<file path="src/rtl/scm_pkg.sv">
// Shared definitions for the scm statistics run sequencer: run states, register map,
// STATUS layout and small arithmetic helpers.
package scm_pkg;

  localparam logic [3:0] SCM_LMID = 4'd7;

  typedef enum logic [2:0] {
    ST_IDLE   = 3'd0,
    ST_CLEAR  = 3'd1,
    ST_WARMUP = 3'd2,
    ST_RUN    = 3'd3,
    ST_DRAIN  = 3'd4,
    ST_DONE   = 3'd5
  } run_state_e;

  localparam logic [1:0] REG_CTRL    = 2'd0;
  localparam logic [1:0] REG_RUN_LEN = 2'd1;
  localparam logic [1:0] REG_WARMUP  = 2'd2;
  localparam logic [1:0] REG_STATUS  = 2'd3;

  localparam int unsigned CTRL_START_BIT = 0;
  localparam int unsigned CTRL_ABORT_BIT = 1;

  localparam int unsigned ST_ERR_BIT     = 0;
  localparam int unsigned ST_BUSY_BIT    = 1;
  localparam int unsigned ST_DONE_BIT    = 2;
  localparam int unsigned ST_STATE_LSB   = 3;
  localparam int unsigned ST_TIMEOUT_BIT = 31;

  typedef struct packed {
    logic       timeout;
    logic [2:0] state;
    logic       done;
    logic       busy;
    logic       err;
  } run_status_t;

  function automatic logic [31:0] pack_status(input run_status_t s);
    logic [31:0] r;
    r                     = '0;
    r[ST_TIMEOUT_BIT]     = s.timeout;
    r[ST_STATE_LSB +: 3]  = s.state;
    r[ST_DONE_BIT]        = s.done;
    r[ST_BUSY_BIT]        = s.busy;
    r[ST_ERR_BIT]         = s.err;
    return r;
  endfunction

  function automatic logic [31:0] sat_inc(input logic [31:0] v);
    return (v == '1) ? v : v + 32'd1;
  endfunction

endpackage

</file>
<file path="src/rtl/scm_run_regfile.sv">
// Register decode and readback for the run sequencer: CTRL strobes, RUN_LEN/WARMUP
// storage and STATUS readback with a one-cycle registered read response.
module scm_run_regfile
  import scm_pkg::*;
#(
  parameter logic [31:0] BASE_ADDR = 32'h7000_0010
) (
  input  logic        clk,
  input  logic        rst_n,
  input  logic        cfg_wr,
  input  logic        cfg_rd,
  input  logic [31:0] cfg_addr,
  input  logic [31:0] cfg_wdata,
  output logic [31:0] cfg_rdata,
  output logic        cfg_rd_valid,
  input  run_status_t status,
  output logic        start_req,
  output logic        abort_req,
  output logic [31:0] run_len,
  output logic [31:0] warmup
);

  logic [31:0] offset;
  logic        hit;
  logic [1:0]  sel;
  logic [31:0] run_len_q, run_len_d;
  logic [31:0] warmup_q, warmup_d;
  logic [31:0] rdata_q, rdata_d;
  logic        rd_valid_q, rd_valid_d;

  always_comb begin
    // Subtract-and-test keeps the window correct for any BASE_ADDR alignment.
    offset    = cfg_addr - BASE_ADDR;
    hit       = (offset[31:2] == '0);
    sel       = offset[1:0];
    start_req = cfg_wr && hit && (sel == REG_CTRL) &&
                cfg_wdata[CTRL_START_BIT] && !cfg_wdata[CTRL_ABORT_BIT];
    abort_req = cfg_wr && hit && (sel == REG_CTRL) && cfg_wdata[CTRL_ABORT_BIT];

    run_len_d = run_len_q;
    warmup_d  = warmup_q;
    if (cfg_wr && hit && (sel == REG_RUN_LEN)) run_len_d = cfg_wdata;
    if (cfg_wr && hit && (sel == REG_WARMUP))  warmup_d  = cfg_wdata;

    rd_valid_d = cfg_rd;
    rdata_d    = '0;
    if (cfg_rd && hit) begin
      case (sel)
        REG_RUN_LEN: rdata_d = run_len_q;
        REG_WARMUP:  rdata_d = warmup_q;
        REG_STATUS:  rdata_d = pack_status(status);
        default:     rdata_d = '0;
      endcase
    end
  end

  always_ff @(posedge clk) begin
    if (!rst_n) begin
      run_len_q  <= '0;
      warmup_q   <= '0;
      rdata_q    <= '0;
      rd_valid_q <= 1'b0;
    end else begin
      run_len_q  <= run_len_d;
      warmup_q   <= warmup_d;
      rdata_q    <= rdata_d;
      rd_valid_q <= rd_valid_d;
    end
  end

  assign run_len      = run_len_q;
  assign warmup       = warmup_q;
  assign cfg_rdata    = rdata_q;
  assign cfg_rd_valid = rd_valid_q;

endmodule

</file>
<file path="src/rtl/scm_run_sched.sv">
// Sequences one scm statistics run: CLEAR -> WARMUP -> RUN -> DRAIN -> DONE,
// driving counter clear, generator enable and the sent_start/sent_end window.
module scm_run_sched
  import scm_pkg::*;
#(
  parameter logic [31:0] BASE_ADDR     = 32'h7000_0010,
  parameter int unsigned CLR_CYCLES    = 4,
  parameter int unsigned DRAIN_TIMEOUT = 1024
) (
  input  logic        clk,
  input  logic        rst_n,
  input  logic        cfg_wr,
  input  logic        cfg_rd,
  input  logic [31:0] cfg_addr,
  input  logic [31:0] cfg_wdata,
  output logic [31:0] cfg_rdata,
  output logic        cfg_rd_valid,
  input  logic        scm_idle,
  output logic        stat_reset,
  output logic        gen_en,
  output logic        sent_start,
  output logic        sent_end,
  output logic        run_busy
);

  run_state_e  state_q, state_d;
  logic [31:0] cnt_q, cnt_d;
  logic [31:0] run_len_lat_q, run_len_lat_d;
  logic [31:0] warmup_lat_q, warmup_lat_d;
  logic        err_q, err_d;
  logic        timeout_q, timeout_d;
  logic        stat_reset_q, stat_reset_d;
  logic        gen_en_q, gen_en_d;
  logic        sent_start_q, sent_start_d;
  logic        sent_end_q, sent_end_d;
  logic        run_busy_q, run_busy_d;
  logic        start_req, abort_req, drain_exit;
  logic [31:0] run_len, warmup;
  run_status_t status;

  always_comb begin
    status.timeout = timeout_q;
    status.state   = state_q;
    status.done    = (state_q == ST_DONE);
    status.busy    = run_busy_q;
    status.err     = err_q;
  end

  scm_run_regfile #(
    .BASE_ADDR (BASE_ADDR)
  ) u_regfile (
    .clk          (clk),
    .rst_n        (rst_n),
    .cfg_wr       (cfg_wr),
    .cfg_rd       (cfg_rd),
    .cfg_addr     (cfg_addr),
    .cfg_wdata    (cfg_wdata),
    .cfg_rdata    (cfg_rdata),
    .cfg_rd_valid (cfg_rd_valid),
    .status       (status),
    .start_req    (start_req),
    .abort_req    (abort_req),
    .run_len      (run_len),
    .warmup       (warmup)
  );

  always_comb begin
    state_d       = state_q;
    cnt_d         = sat_inc(cnt_q);
    run_len_lat_d = run_len_lat_q;
    warmup_lat_d  = warmup_lat_q;
    err_d         = err_q;
    timeout_d     = timeout_q;
    drain_exit    = 1'b0;

    case (state_q)
      ST_IDLE, ST_DONE: begin
        if (start_req) begin
          if (run_len != '0) begin
            state_d       = ST_CLEAR;
            cnt_d         = '0;
            run_len_lat_d = run_len;
            warmup_lat_d  = warmup;
            err_d         = 1'b0;
            timeout_d     = 1'b0;
          end else begin
            err_d = 1'b1;
          end
        end
      end
      ST_CLEAR: begin
        if (abort_req) begin
          state_d = ST_DRAIN;
          cnt_d   = '0;
        end else if (cnt_q == 32'(CLR_CYCLES - 1)) begin
          state_d = ST_WARMUP;
          cnt_d   = '0;
        end
      end
      ST_WARMUP: begin
        // A zero warm-up still spends one cycle here, same as a warm-up of one.
        if (abort_req) begin
          state_d = ST_DRAIN;
          cnt_d   = '0;
        end else if ((warmup_lat_q == '0) || (cnt_q == warmup_lat_q - 32'd1)) begin
          state_d = ST_RUN;
          cnt_d   = '0;
        end
      end
      ST_RUN: begin
        if (abort_req || (cnt_q == run_len_lat_q - 32'd1)) begin
          state_d = ST_DRAIN;
          cnt_d   = '0;
        end
      end
      ST_DRAIN: begin
        if (scm_idle) begin
          state_d    = ST_DONE;
          drain_exit = 1'b1;
        end else if (cnt_q == 32'(DRAIN_TIMEOUT - 1)) begin
          state_d    = ST_DONE;
          drain_exit = 1'b1;
          timeout_d  = 1'b1;
        end
      end
      default: state_d = ST_IDLE;
    endcase

    if (start_req && (state_q inside {ST_CLEAR, ST_WARMUP, ST_RUN, ST_DRAIN})) err_d = 1'b1;

    stat_reset_d = (state_d == ST_CLEAR);
    gen_en_d     = (state_d == ST_WARMUP) || (state_d == ST_RUN);
    sent_start_d = (state_d == ST_RUN) || (state_d == ST_DRAIN);
    sent_end_d   = drain_exit;
    run_busy_d   = (state_d != ST_IDLE) && (state_d != ST_DONE);
  end

  always_ff @(posedge clk) begin
    if (!rst_n) begin
      state_q       <= ST_IDLE;
      cnt_q         <= '0;
      run_len_lat_q <= '0;
      warmup_lat_q  <= '0;
      err_q         <= 1'b0;
      timeout_q     <= 1'b0;
      stat_reset_q  <= 1'b0;
      gen_en_q      <= 1'b0;
      sent_start_q  <= 1'b0;
      sent_end_q    <= 1'b0;
      run_busy_q    <= 1'b0;
    end else begin
      state_q       <= state_d;
      cnt_q         <= cnt_d;
      run_len_lat_q <= run_len_lat_d;
      warmup_lat_q  <= warmup_lat_d;
      err_q         <= err_d;
      timeout_q     <= timeout_d;
      stat_reset_q  <= stat_reset_d;
      gen_en_q      <= gen_en_d;
      sent_start_q  <= sent_start_d;
      sent_end_q    <= sent_end_d;
      run_busy_q    <= run_busy_d;
    end
  end

  assign stat_reset = stat_reset_q;
  assign gen_en     = gen_en_q;
  assign sent_start = sent_start_q;
  assign sent_end   = sent_end_q;
  assign run_busy   = run_busy_q;

endmodule

</file>
<file path="config.mk">
export PLATFORM = ihp-sg13g2
export DESIGN_NAME = scm_run_sched
export DESIGN_NICKNAME = d
export VERILOG_FILES = /design/src/rtl/scm_pkg.sv /design/src/rtl/scm_run_regfile.sv /design/src/rtl/scm_run_sched.sv
export SDC_FILE = /design/constraint.sdc
export NUM_CORES = 1
export LEC_CHECK = 0
export BUFFER_PORTS_ARGS = -buffer_cell sg13g2_buf_2
export CAP_MARGIN = 10
export CELL_PAD_IN_SITES_DETAIL_PLACEMENT = 0
export CELL_PAD_IN_SITES_GLOBAL_PLACEMENT = 2
export CORE_MARGIN = 30
export CORE_UTILIZATION = 38
export CTS_BUF_LIST = sg13g2_buf_4
export DETAILED_ROUTE_END_ITERATION = 7
export PLACE_DENSITY = 0.89
export SETUP_SLACK_MARGIN = 0.4
export SYNTH_ARGS = -nofsm -noshare
export SYNTH_HDL_FRONTEND = slang
export SYNTH_SLANG_ARGS = --single-unit
</file>
<file path="constraint.sdc">
create_clock -name clk -period 2.06 [get_ports clk]
set_input_delay 0.309 -clock clk [delete_from_list [all_inputs] [get_ports clk]]
set_output_delay 0.309 -clock clk [all_outputs]
set_load 0.02 [all_outputs]
</file>
; ---- Word level (Yosys, flattened, before mapping)
; Index checks and enable logic that the tools add are counted.
[totals]
out_inout_bits = 38
memories = 0
regBits = 203
inputBits = 69
ramBits = 0
word_cells = 103
latch_bits = 0
mem_bits_ro = 0
[classes]
reduce_logical = 31
div = 0
magnitude_cmp = 0
eq_ne = 22
n_bitwise = 0
addsub = 4
mux = 31
n_mul = 0
shifts = 0
[op_table]
columns = operator, count
row1 = 2-to-1 mux 32 bit, 8
row2 = one-hot mux 32 bit (4 select lines), 1
row3 = one-hot mux 32 bit (3 select lines), 1
row4 = equality test 32 bit, 2
row5 = subtractor 32 x 1 -> 32 bit (second input constant), 2
row6 = adder 32 x 1 -> 32 bit (second input constant), 1
row7 = equality test 32 x 10 -> 1 bit (second input constant), 1
row8 = equality test 32 x 2 -> 1 bit (second input constant), 1
row9 = equality test 32 bit (second input constant), 1
row10 = logical NOT 32 bit, 1
row11 = nonzero test 32 bit, 1
row12 = subtractor 32 x 31 -> 32 bit (second input constant), 1
row13 = logical NOT 30 bit, 1
row14 = 2-to-1 mux 3 bit, 9
row15 = one-hot mux 3 bit (5 select lines), 1
row16 = equality test 3 x 2 -> 1 bit (second input constant), 4
row17 = logical AND 1 bit, 10
row18 = 2-to-1 mux 1 bit, 10
row19 = equality test 3 bit (second input constant), 3
row20 = != test 2 bit (second input constant), 4
row21 = equality test 3 x 1 -> 1 bit (second input constant), 2
row22 = AND reduction 2 bit, 3
row23 = nonzero test 2 bit, 3
row24 = AND reduction 5 bit, 1
row25 = other kinds (12), 16

; ---- Longest topological paths before layout
; Gate-level depths: netlist of run 1.
[depth]
ltp_word = 10
depth_mapped = 15
depth_no_buf = 10

; ---- By module
; A second synthesis of run 1 with hierarchy kept.
[hier_totals]
hier_cells = 1326
area_unflattened_um2 = 21947.4
[modules_own_cells]
columns = mod, area_each_um2, n_inst, seq_area_each_um2, cells_each
row1 = scm_run_sched, 13814.7, 1, 5143.8, 938
row2 = scm_run_regfile, 8132.7, 1, 4751.9, 388

; ---- Worst setup path after synthesis of run 1
; No wires, ideal clock.
[synth_timing]
kind = reg2reg
from = register warmup_lat_q[11]
to = register cnt_q[30]
n_path_buf = 5
required_time_ns = 1.940
arrival_time_ns = 2.010
synth_period_minus_slack_ns = 2.130
path_stages_with_launch = 16
path_slack_ns = -0.070
setup_time_ns = 0.120
path_cell_list = dfrbpq_1 > buf_1 > or4_1 > buf_8 > or4_1 > buf_2 > or4_1 > mux2_1 > nand3b_1 > nor4_2 > a21oi_2 > a221oi_1 > a21o_2 > buf_8 > buf_16 > nor3_2
[synth_via]
elab_chain_cells = 6
elab_cells_between_ends = 7
classes_between = 1 x add/sub / 1 x eq/ne / 3 x mux / 2 x reduce/logical
[synth_lines]
columns = element, line_no
row1 = "start, declared", scm_run_sched.sv:29  ; logic [31:0] warmup_lat_q, warmup_lat_d;
row2 = "start signal, assigned", scm_run_sched.sv:155  ; warmup_lat_q <= warmup_lat_d;
row3 = subtractor 32 x 1 -> 32 bit, scm_run_sched.sv:105  ; end else if ((warmup_lat_q == '0) || (cnt_q == warmup_lat_q - 32'd1)) begin
row4 = equality test 32 bit, scm_run_sched.sv:105
row5 = logical OR 1 bit *, scm_run_sched.sv:105
row6 = 2-to-1 mux 32 bit *, scm_run_sched.sv:105
row7 = 2-to-1 mux 32 bit *, scm_run_sched.sv:102  ; if (abort_req) begin
row8 = one-hot mux 32 bit (4 select lines) *, scm_run_sched.sv:76  ; case (state_q)
row9 = "end signal, assigned", scm_run_sched.sv:153  ; cnt_q <= cnt_d;
row10 = "end, declared", scm_run_sched.sv:27  ; logic [31:0] cnt_q, cnt_d;
; Mark *: on every way between the ends. The rest lies on a longest branch, timed or not.
; A chain may end at the register's enable or synchronous reset.

; ---- Final worst setup path of run 1
[layout_timing]
from = register run_len_lat_q[0]
to = register cnt_q[18]
[layout_via]
elab_chain_cells = 5
[layout_lines]
columns = element, line_no
row1 = "start, declared", scm_run_sched.sv:28  ; logic [31:0] run_len_lat_q, run_len_lat_d;
row2 = "start signal, assigned", scm_run_sched.sv:154  ; run_len_lat_q <= run_len_lat_d;
row3 = subtractor 32 x 1 -> 32 bit, scm_run_sched.sv:111  ; if (abort_req || (cnt_q == run_len_lat_q - 32'd1)) begin
row4 = equality test 32 bit, scm_run_sched.sv:111
row5 = logical OR 1 bit, scm_run_sched.sv:111
row6 = 2-to-1 mux 32 bit, scm_run_sched.sv:111
row7 = one-hot mux 32 bit (4 select lines), scm_run_sched.sv:76
; Every way passes these cells.

==> results of run 1 <==
-- cells by family (layout without fill, tap and decap cells) --
| group | count (synthesis) | after routing | share of synthesized area |
|---|---|---|---|
| AND/OR/NAND/NOR | 498 | 498 | 0.2256 |
| flip-flops | 202 | 202 | 0.4663 |
| multiplexers | 149 | 149 | 0.1275 |
| buffers and inverters | 134 | 471 | 0.05788 |
| AO/OA/AOI/OAI | 133 | 133 | 0.06910 |
| XOR/XNOR | 78 | 78 | 0.05335 |
| other | 1 | 202 | 0.0003420 |
-- how the worst min path moves through the flow --
stage / to / slack (ns) / cells past startpoint
2_1_floorplan: err_q / 0.26 / 2
3_3_place_gp: err_q / 0.30 / 2
3_5_place_dp: err_q / 0.30 / 2
4_1_cts: u_regfile.cfg_rd_valid / 0.07 / 2
5_1_grt: u_regfile.cfg_rd_valid / 0.05 / 2
6_report: u_regfile.cfg_rd_valid / 0.10 / 2
-- layout make-up --
| class | count | area, um^2 | area share |
|---|---|---|---|
| clock inverters | 15 | 94.35 | 0.003587 |
| inverters | 22 | 119.8 | 0.004553 |
| tie cells | 202 | 1466 | 0.05574 |
| flip-flops and latches | 202 | 9901 | 0.3764 |
| repair buffers | 385 | 3759 | 0.1429 |
| multi-input cells | 858 | 10250 | 0.3897 |
| clock buffers | 49 | 711.2 | 0.02704 |
-- metrics by stage --
stage | cell area (um^2) | hold slack (ns) | worst slack [ns] | utilization
2_1_floorplan | 23000 | 0.2617 | -0.04996 | -
3_3_place_gp | 24670 | 0.2976 | -0.1745 | 0.4466
3_5_place_dp | 24670 | 0.3015 | -0.2134 | 0.4466
4_1_cts | 26040 | 0.07126 | -0.1157 | 0.4715
5_1_grt | 26300 | 0.04699 | -0.2832 | 0.4762
6_report | 26300 | 0.1030 | -0.1390 | 0.4762
-- cell usage in the layout, fill, tap and decap left out, types with 34 or more instances in the layout --
| cell type | count |
|---|---|
| buf_1 | 216 |
| tiehi | 202 |
| dfrbpq_1 | 199 |
| mux2_1 | 148 |
| and2_1 | 142 |
| buf_2 | 137 |
| nor2_1 | 76 |
| buf_4 | 54 |
| xnor2_1 | 42 |
| a22oi_1 | 37 |
| xor2_1 | 36 |
| nor3_1 | 34 |
| nand2_1 | 34 |
-- worst reg2reg max path, stage delays in order, from the launching register on --
cell      delay (ns)
dfrbpq_1        0.19
nor4_2          0.21
and4_2          0.27
buf_1           0.10
nand4_1         0.10
nand4_1         0.08
nand4_1         0.14
nor4_2          0.18
nand4_1         0.13
buf_2           0.11
a221oi_1        0.17
a21o_2          0.25
buf_8           0.13
a21oi_2         0.03
-- metal layers --
| layer | vias up | routed length (um) | GRT usage | part of all wire |
|---|---|---|---|---|
| Metal1 | 5158 | - | - | - |
| Metal2 | 4225 | 23940 | 0.1621 | 0.51 |
| Metal3 | 160 | 21470 | 0.1155 | 0.46 |
| Metal4 | 2 | 1196 | 0 | 0.026 |
| Metal5 | - | 8 | 0 | 0.00017 |
-- where the power goes --
group / internal (mW) / switching (mW) / total (mW)
clock network: 0.900 / 0.976 / 1.88
logic: 0.0712 / 0.125 / 0.197
registers: 5.29 / 0.00434 / 5.30
-- flip-flops by register name, summed over array words and instances (netlist names), 2 cells and up --
register             count
cnt_q                   32
run_len_lat_q           32
u_regfile.cfg_rdata     32
u_regfile.run_len       32
u_regfile.warmup        32
warmup_lat_q            32
state_q                  2
-- repair_timing --
| item | 4_1_cts | 5_1_grt |
|---|---|---|
| gates resized for setup | 41 | 17 |
| endpoints found under the hold margin | 0 | 0 |
| setup buffers | 17 | 14 |
| setup endpoints to repair | 105 | 105 |
| pin swaps | 22 | 15 |
==> results_dict.tcl, run 1 <==
set metrics [dict create \
    status "finished with violations" \
    violations "negative setup slack" \
    row_count 62 \
    diodes 0 \
    clkSinkCount 202 \
    cp_common_cell "nand4_1" \
    drv_fanout 0 \
    cts_root_buffer "buf_4" \
    postCtsHoldBufs 0 \
    drt-initial-drc-count 413 \
    worst_pin_slew_ns 0.2811 \
    vdd.ir_drop.worst_v 0.005506 \
    io_buffers 106 \
    min-delay-start "cfg_rd" \
    cts_max_path_buffers 3 \
    crit_family "simple AND/OR/NAND/NOR gates" \
    cp_cell_sequence "nor4_2, and4_2, buf_1, nand4_1, nand4_1, nand4_1, nor4_2, nand4_1, buf_2, a221oi_1, a21o_2, buf_8, a21oi_2" \
    finalNonFillerCells 1733 \
    place_congestion 0.4990 \
    wl_um 46620 \
    setup_viol 34 \
    maxSlewViolCount 0 \
    cts_tree "built" \
    critPathKind "flip-flop to flip-flop" \
    first_global_vias 9930 \
    syn-instance-count 1195 \
    place_hpwl_um 38790 \
    die_width_um 296.3 \
    synth_common_cells "202 x dfrbpq_1, 148 x mux2_1, 142 x and2_1" \
    synth_top_area_frac 0.4663 \
    cp.arrival_ns 2.46 \
    crit_end "cnt_q[18]" \
    h-tree-depth 3 \
    overflow 0 \
    yosysSeqAreaShare 0.4663 \
    ys.flop_type "dfrbpq_1" \
    cts_buffers 43 \
    clk_pin_slew_ns 0.04 \
    period_minus_slack_ns 2.199 \
    cp-start-kind "flip-flop" \
    regToRegEndpoint "cnt_q[18]" \
    grt_use_total 0.06830 \
    dieArea_um2 87810 \
    cap_violations 0 \
    antenna_found_initial 0 \
    grt_setup_unrepaired "yes" \
    hold_viol_final 0 \
    die_y_um 296.3 \
    path_buf_inv 3 \
    final_layout_size_suffix_gt1_frac 0.1702 \
    cp-startpoint "run_len_lat_q[0]" \
    r2r_slack_ns -0.14 \
    grt_pass1_wl_um 70140 \
    wl_per_cell_um 26.90 \
    required_ns 2.32 \
    ys_types 39 \
    cp_slowest_cell "and4_2" \
    cp_slowest_stage_delay_ns 0.27 \
    final_nets 1783 \
    worst_slack_ns -0.1390 \
    yosys.area.top_type "dfrbpq_1" \
    clock_latency_ns 0.40 \
    finalPower_mw 7.372 \
    tns_ns -4.020 \
    grt_max_degree 9 \
    min_path_type "input pin to flip-flop" \
    path_depth 13 \
    taps 0 \
    drt-pass1-iter-count 7 \
    area_growth_pct 23.93 \
    start_util 0.3843 \
    r2r_cells 13 \
    synthTopCellsByArea "dfrbpq_1 47%, mux2_1 13%, and2_1 6.1%" \
    antenna_left 0 \
    fmax_ghz 0.4548 \
    p_per_area_nw_per_um2 280.3 \
    io-pin-count 107 \
    place_inst 1638 \
    via_count 9545 \
    cp_max_fo 8 \
    finalCritPeriodShare 1.067 \
    cp-end-kind "flip-flop" \
    fill_cells 3277 \
    coreArea_um2 55230 \
    syn-cell-area_um2 21220 \
    skew_ns 0.02312 \
    ys_ff_latch 202 \
    p_leak_nw 1940 \
    ys_warn_count 1 \
    via_per_inst 5.508 \
    drc 0 \
    yosysMostFrequentCell "dfrbpq_1" \
    avgSynthCellArea_um2 17.76 \
    slew_headroom 0.8879 \
    rr_startpoint "run_len_lat_q[0]" \
]
Note: power is estimated with default switching activity, not from simulation.
==> run 2, diff against run 1 <==
--- a/config.mk
+++ b/config.mk
@@ -14,7 +14,7 @@
 export CTS_BUF_LIST = sg13g2_buf_4
 export DETAILED_ROUTE_END_ITERATION = 7
 export PLACE_DENSITY = 0.89
-export SETUP_SLACK_MARGIN = 0.4
+export SETUP_SLACK_MARGIN = 0.2
 export SYNTH_ARGS = -nofsm -noshare
 export SYNTH_HDL_FRONTEND = slang
 export SYNTH_SLANG_ARGS = --single-unit
==> run 2 against run 1 <==
The flow still finishes with violations (negative setup slack). Total power shrank 0.19%. Cell count grew 0.12%. Setup slack lost 0.12 ns. Clock skew is 0.0071 ns higher. Non-clock buffer count rose by 4. Sequential cell count stayed put. Critical endpoint is now cnt_q[29].
==> results_dict.tcl, run 2 (synthesized netlist as in run 1, its figures left out) <==
set metrics [dict create \
    status "finished with violations" \
    violations "negative setup slack" \
    h-tree-depth 3 \
    min-delay-start "cfg_rd" \
    fmax_ghz 0.4305 \
    dieArea_um2 87810 \
    ff_latch_area_um2 9901 \
    io-pin-count 107 \
    cts_max_path_buffers 3 \
    drc 0 \
    p_comb_frac 0.027 \
    power.internal_mw 6.267 \
    antenna_found_initial 0 \
    switching_share 0.1480 \
    p_leak_nw 1947 \
    worst_pin_slew_ns 0.3829 \
    min_to "u_regfile.cfg_rd_valid" \
    vdd.ir_drop.worst_v 0.005520 \
    cp.arrival_ns 2.58 \
    drv_fanout 0 \
    setup_viol 37 \
    placed_cell_area_um2 24790 \
    grt_pass1_wl_um 70380 \
    clock_latency_ns 0.39 \
    slew_headroom 0.8473 \
    mostFrequentLayoutCells "224 x buf_1, 202 x tiehi, 199 x dfrbpq_1" \
    cp_cell_sequence "nor4_2, buf_2, and4_2, buf_2, nand4_1, buf_2, buf_2, a21oi_2, nor3_2, nand3_1, nand4_1, buf_2, a221oi_1, a21o_2, buf_8, nor3_2" \
    path_buf_inv 6 \
    hold_ws_ns 0.08776 \
    p_seq_frac 0.720 \
    period_minus_slack_ns 2.323 \
    via_per_inst 5.431 \
    io_buffers 106 \
    fin_area_um2 25960 \
    finalPower_mw 7.358 \
    cp_common_cell "buf_2" \
    fill_cells 3302 \
    place_congestion 0.5000 \
    first_global_vias 10000 \
    taps 0 \
    coreArea_um2 55230 \
    cp_slowest_cell "a21o_2" \
    die_width_um 296.3 \
    clkSinkCount 202 \
    cts_buffers 43 \
    cts_tree "built" \
    rr_startpoint "run_len_lat_q[0]" \
    cp_max_fo 8 \
    row_count 62 \
    grt_max_degree 9 \
    start_util 0.3843 \
    switchingPower_mw 1.089 \
    cp_slowest_stage_delay_ns 0.26 \
    grt_use_total 0.06870 \
    grt_setup_unrepaired "yes" \
    min_path_type "input pin to flip-flop" \
    postCtsHoldBufs 0 \
    layout_commonest_cell "buf_1" \
    clock_power_share 0.253 \
    regToRegEndpoint "cnt_q[29]" \
    p_per_area_nw_per_um2 283.4 \
    final_layout_size_suffix_gt1_frac 0.1637 \
    drt-pass1-iter-count 5 \
    path_depth 16 \
    area_growth_pct 22.33 \
    finalCritPeriodShare 1.128 \
    r2r_cells 16 \
    drt-initial-drc-count 433 \
    cp-end-kind "flip-flop" \
    cts_root_buffer "buf_4" \
    clk_pin_slew_ns 0.05 \
    antenna_left 0 \
    hold_viol_final 0 \
    overflow 0 \
    place_inst 1659 \
    diodes 0 \
    wl_um 46860 \
    via_count 9422 \
    worst_slack_ns -0.2628 \
    required_ns 2.32 \
    multi_input_area_um2 10200 \
    die_y_um 296.3 \
    cp-start-kind "flip-flop" \
    wl_per_cell_um 27.01 \
    final_nets 1787 \
    maxSlewViolCount 0 \
    crit_family "simple AND/OR/NAND/NOR gates" \
    skew_ns 0.03020 \
    finalNonFillerCells 1735 \
    r2r_slack_ns -0.26 \
    cap_violations 0 \
    place_hpwl_um 39330 \
    tns_ns -7.996 \
    critPathKind "flip-flop to flip-flop" \
    hold_depth 2 \
]
run 2: changes by cell type in the layout (fill, tap and decap cells not counted), sizes merged:
cell	delta
inv	-2
buf	+4
run 2: power groups by stage:
stage                     Clock (mW)  Combinational, mW  Sequential [mW]
final                           1.86              0.201             5.30
after global routing            2.05              0.224             5.29
after CTS                       1.89              0.195             5.29
after detailed placement           0              0.186             5.37
after global placement             0              0.184             5.37
after floorplan                    0              0.120             5.37
run 2: worst max-delay path by stage:
stage | start | to
floorplan | warmup_lat_q[1] | cnt_q[30]
global placement | run_len_lat_q[0] | cnt_q[29]
finish | run_len_lat_q[0] | cnt_q[29]
detailed placement | run_len_lat_q[0] | cnt_q[29]
global route | run_len_lat_q[0] | cnt_q[30]
CTS | run_len_lat_q[3] | cnt_q[29]
run 2: area by class of cell:
type,instances,share of cell area
multi-input cells,858,0.3930
flip-flops and latches,202,0.3813
repair buffers,389,0.1338
tie cells,202,0.05646
clock buffers,49,0.02739
inverters,22,0.004612
clock inverters,13,0.003424
run 2: layer usage:
metal,up-vias,routed length (um),track usage
Metal1,5153,-,-
Metal2,4124,24520,0.1617
Metal5,-,0,0
Metal4,0,765,0.00009600
Metal3,145,21570,0.1172
run 2: stage by stage:
step,setup slack (ns),utilization
global route,-0.3947,0.4701
detailed placement,-0.2763,0.4488
floorplan,-0.04997,-
finish,-0.2628,0.4701
CTS,-0.1863,0.4669
global placement,-0.2570,0.4488
run 2: timing repair:
item | in CTS | in global routing
endpoints found under the hold margin | 0 | 0
setup endpoints to repair | 104 | 88
setup buffers | 9 | 5
resized for setup | 23 | 17
pin swaps | 19 | 9
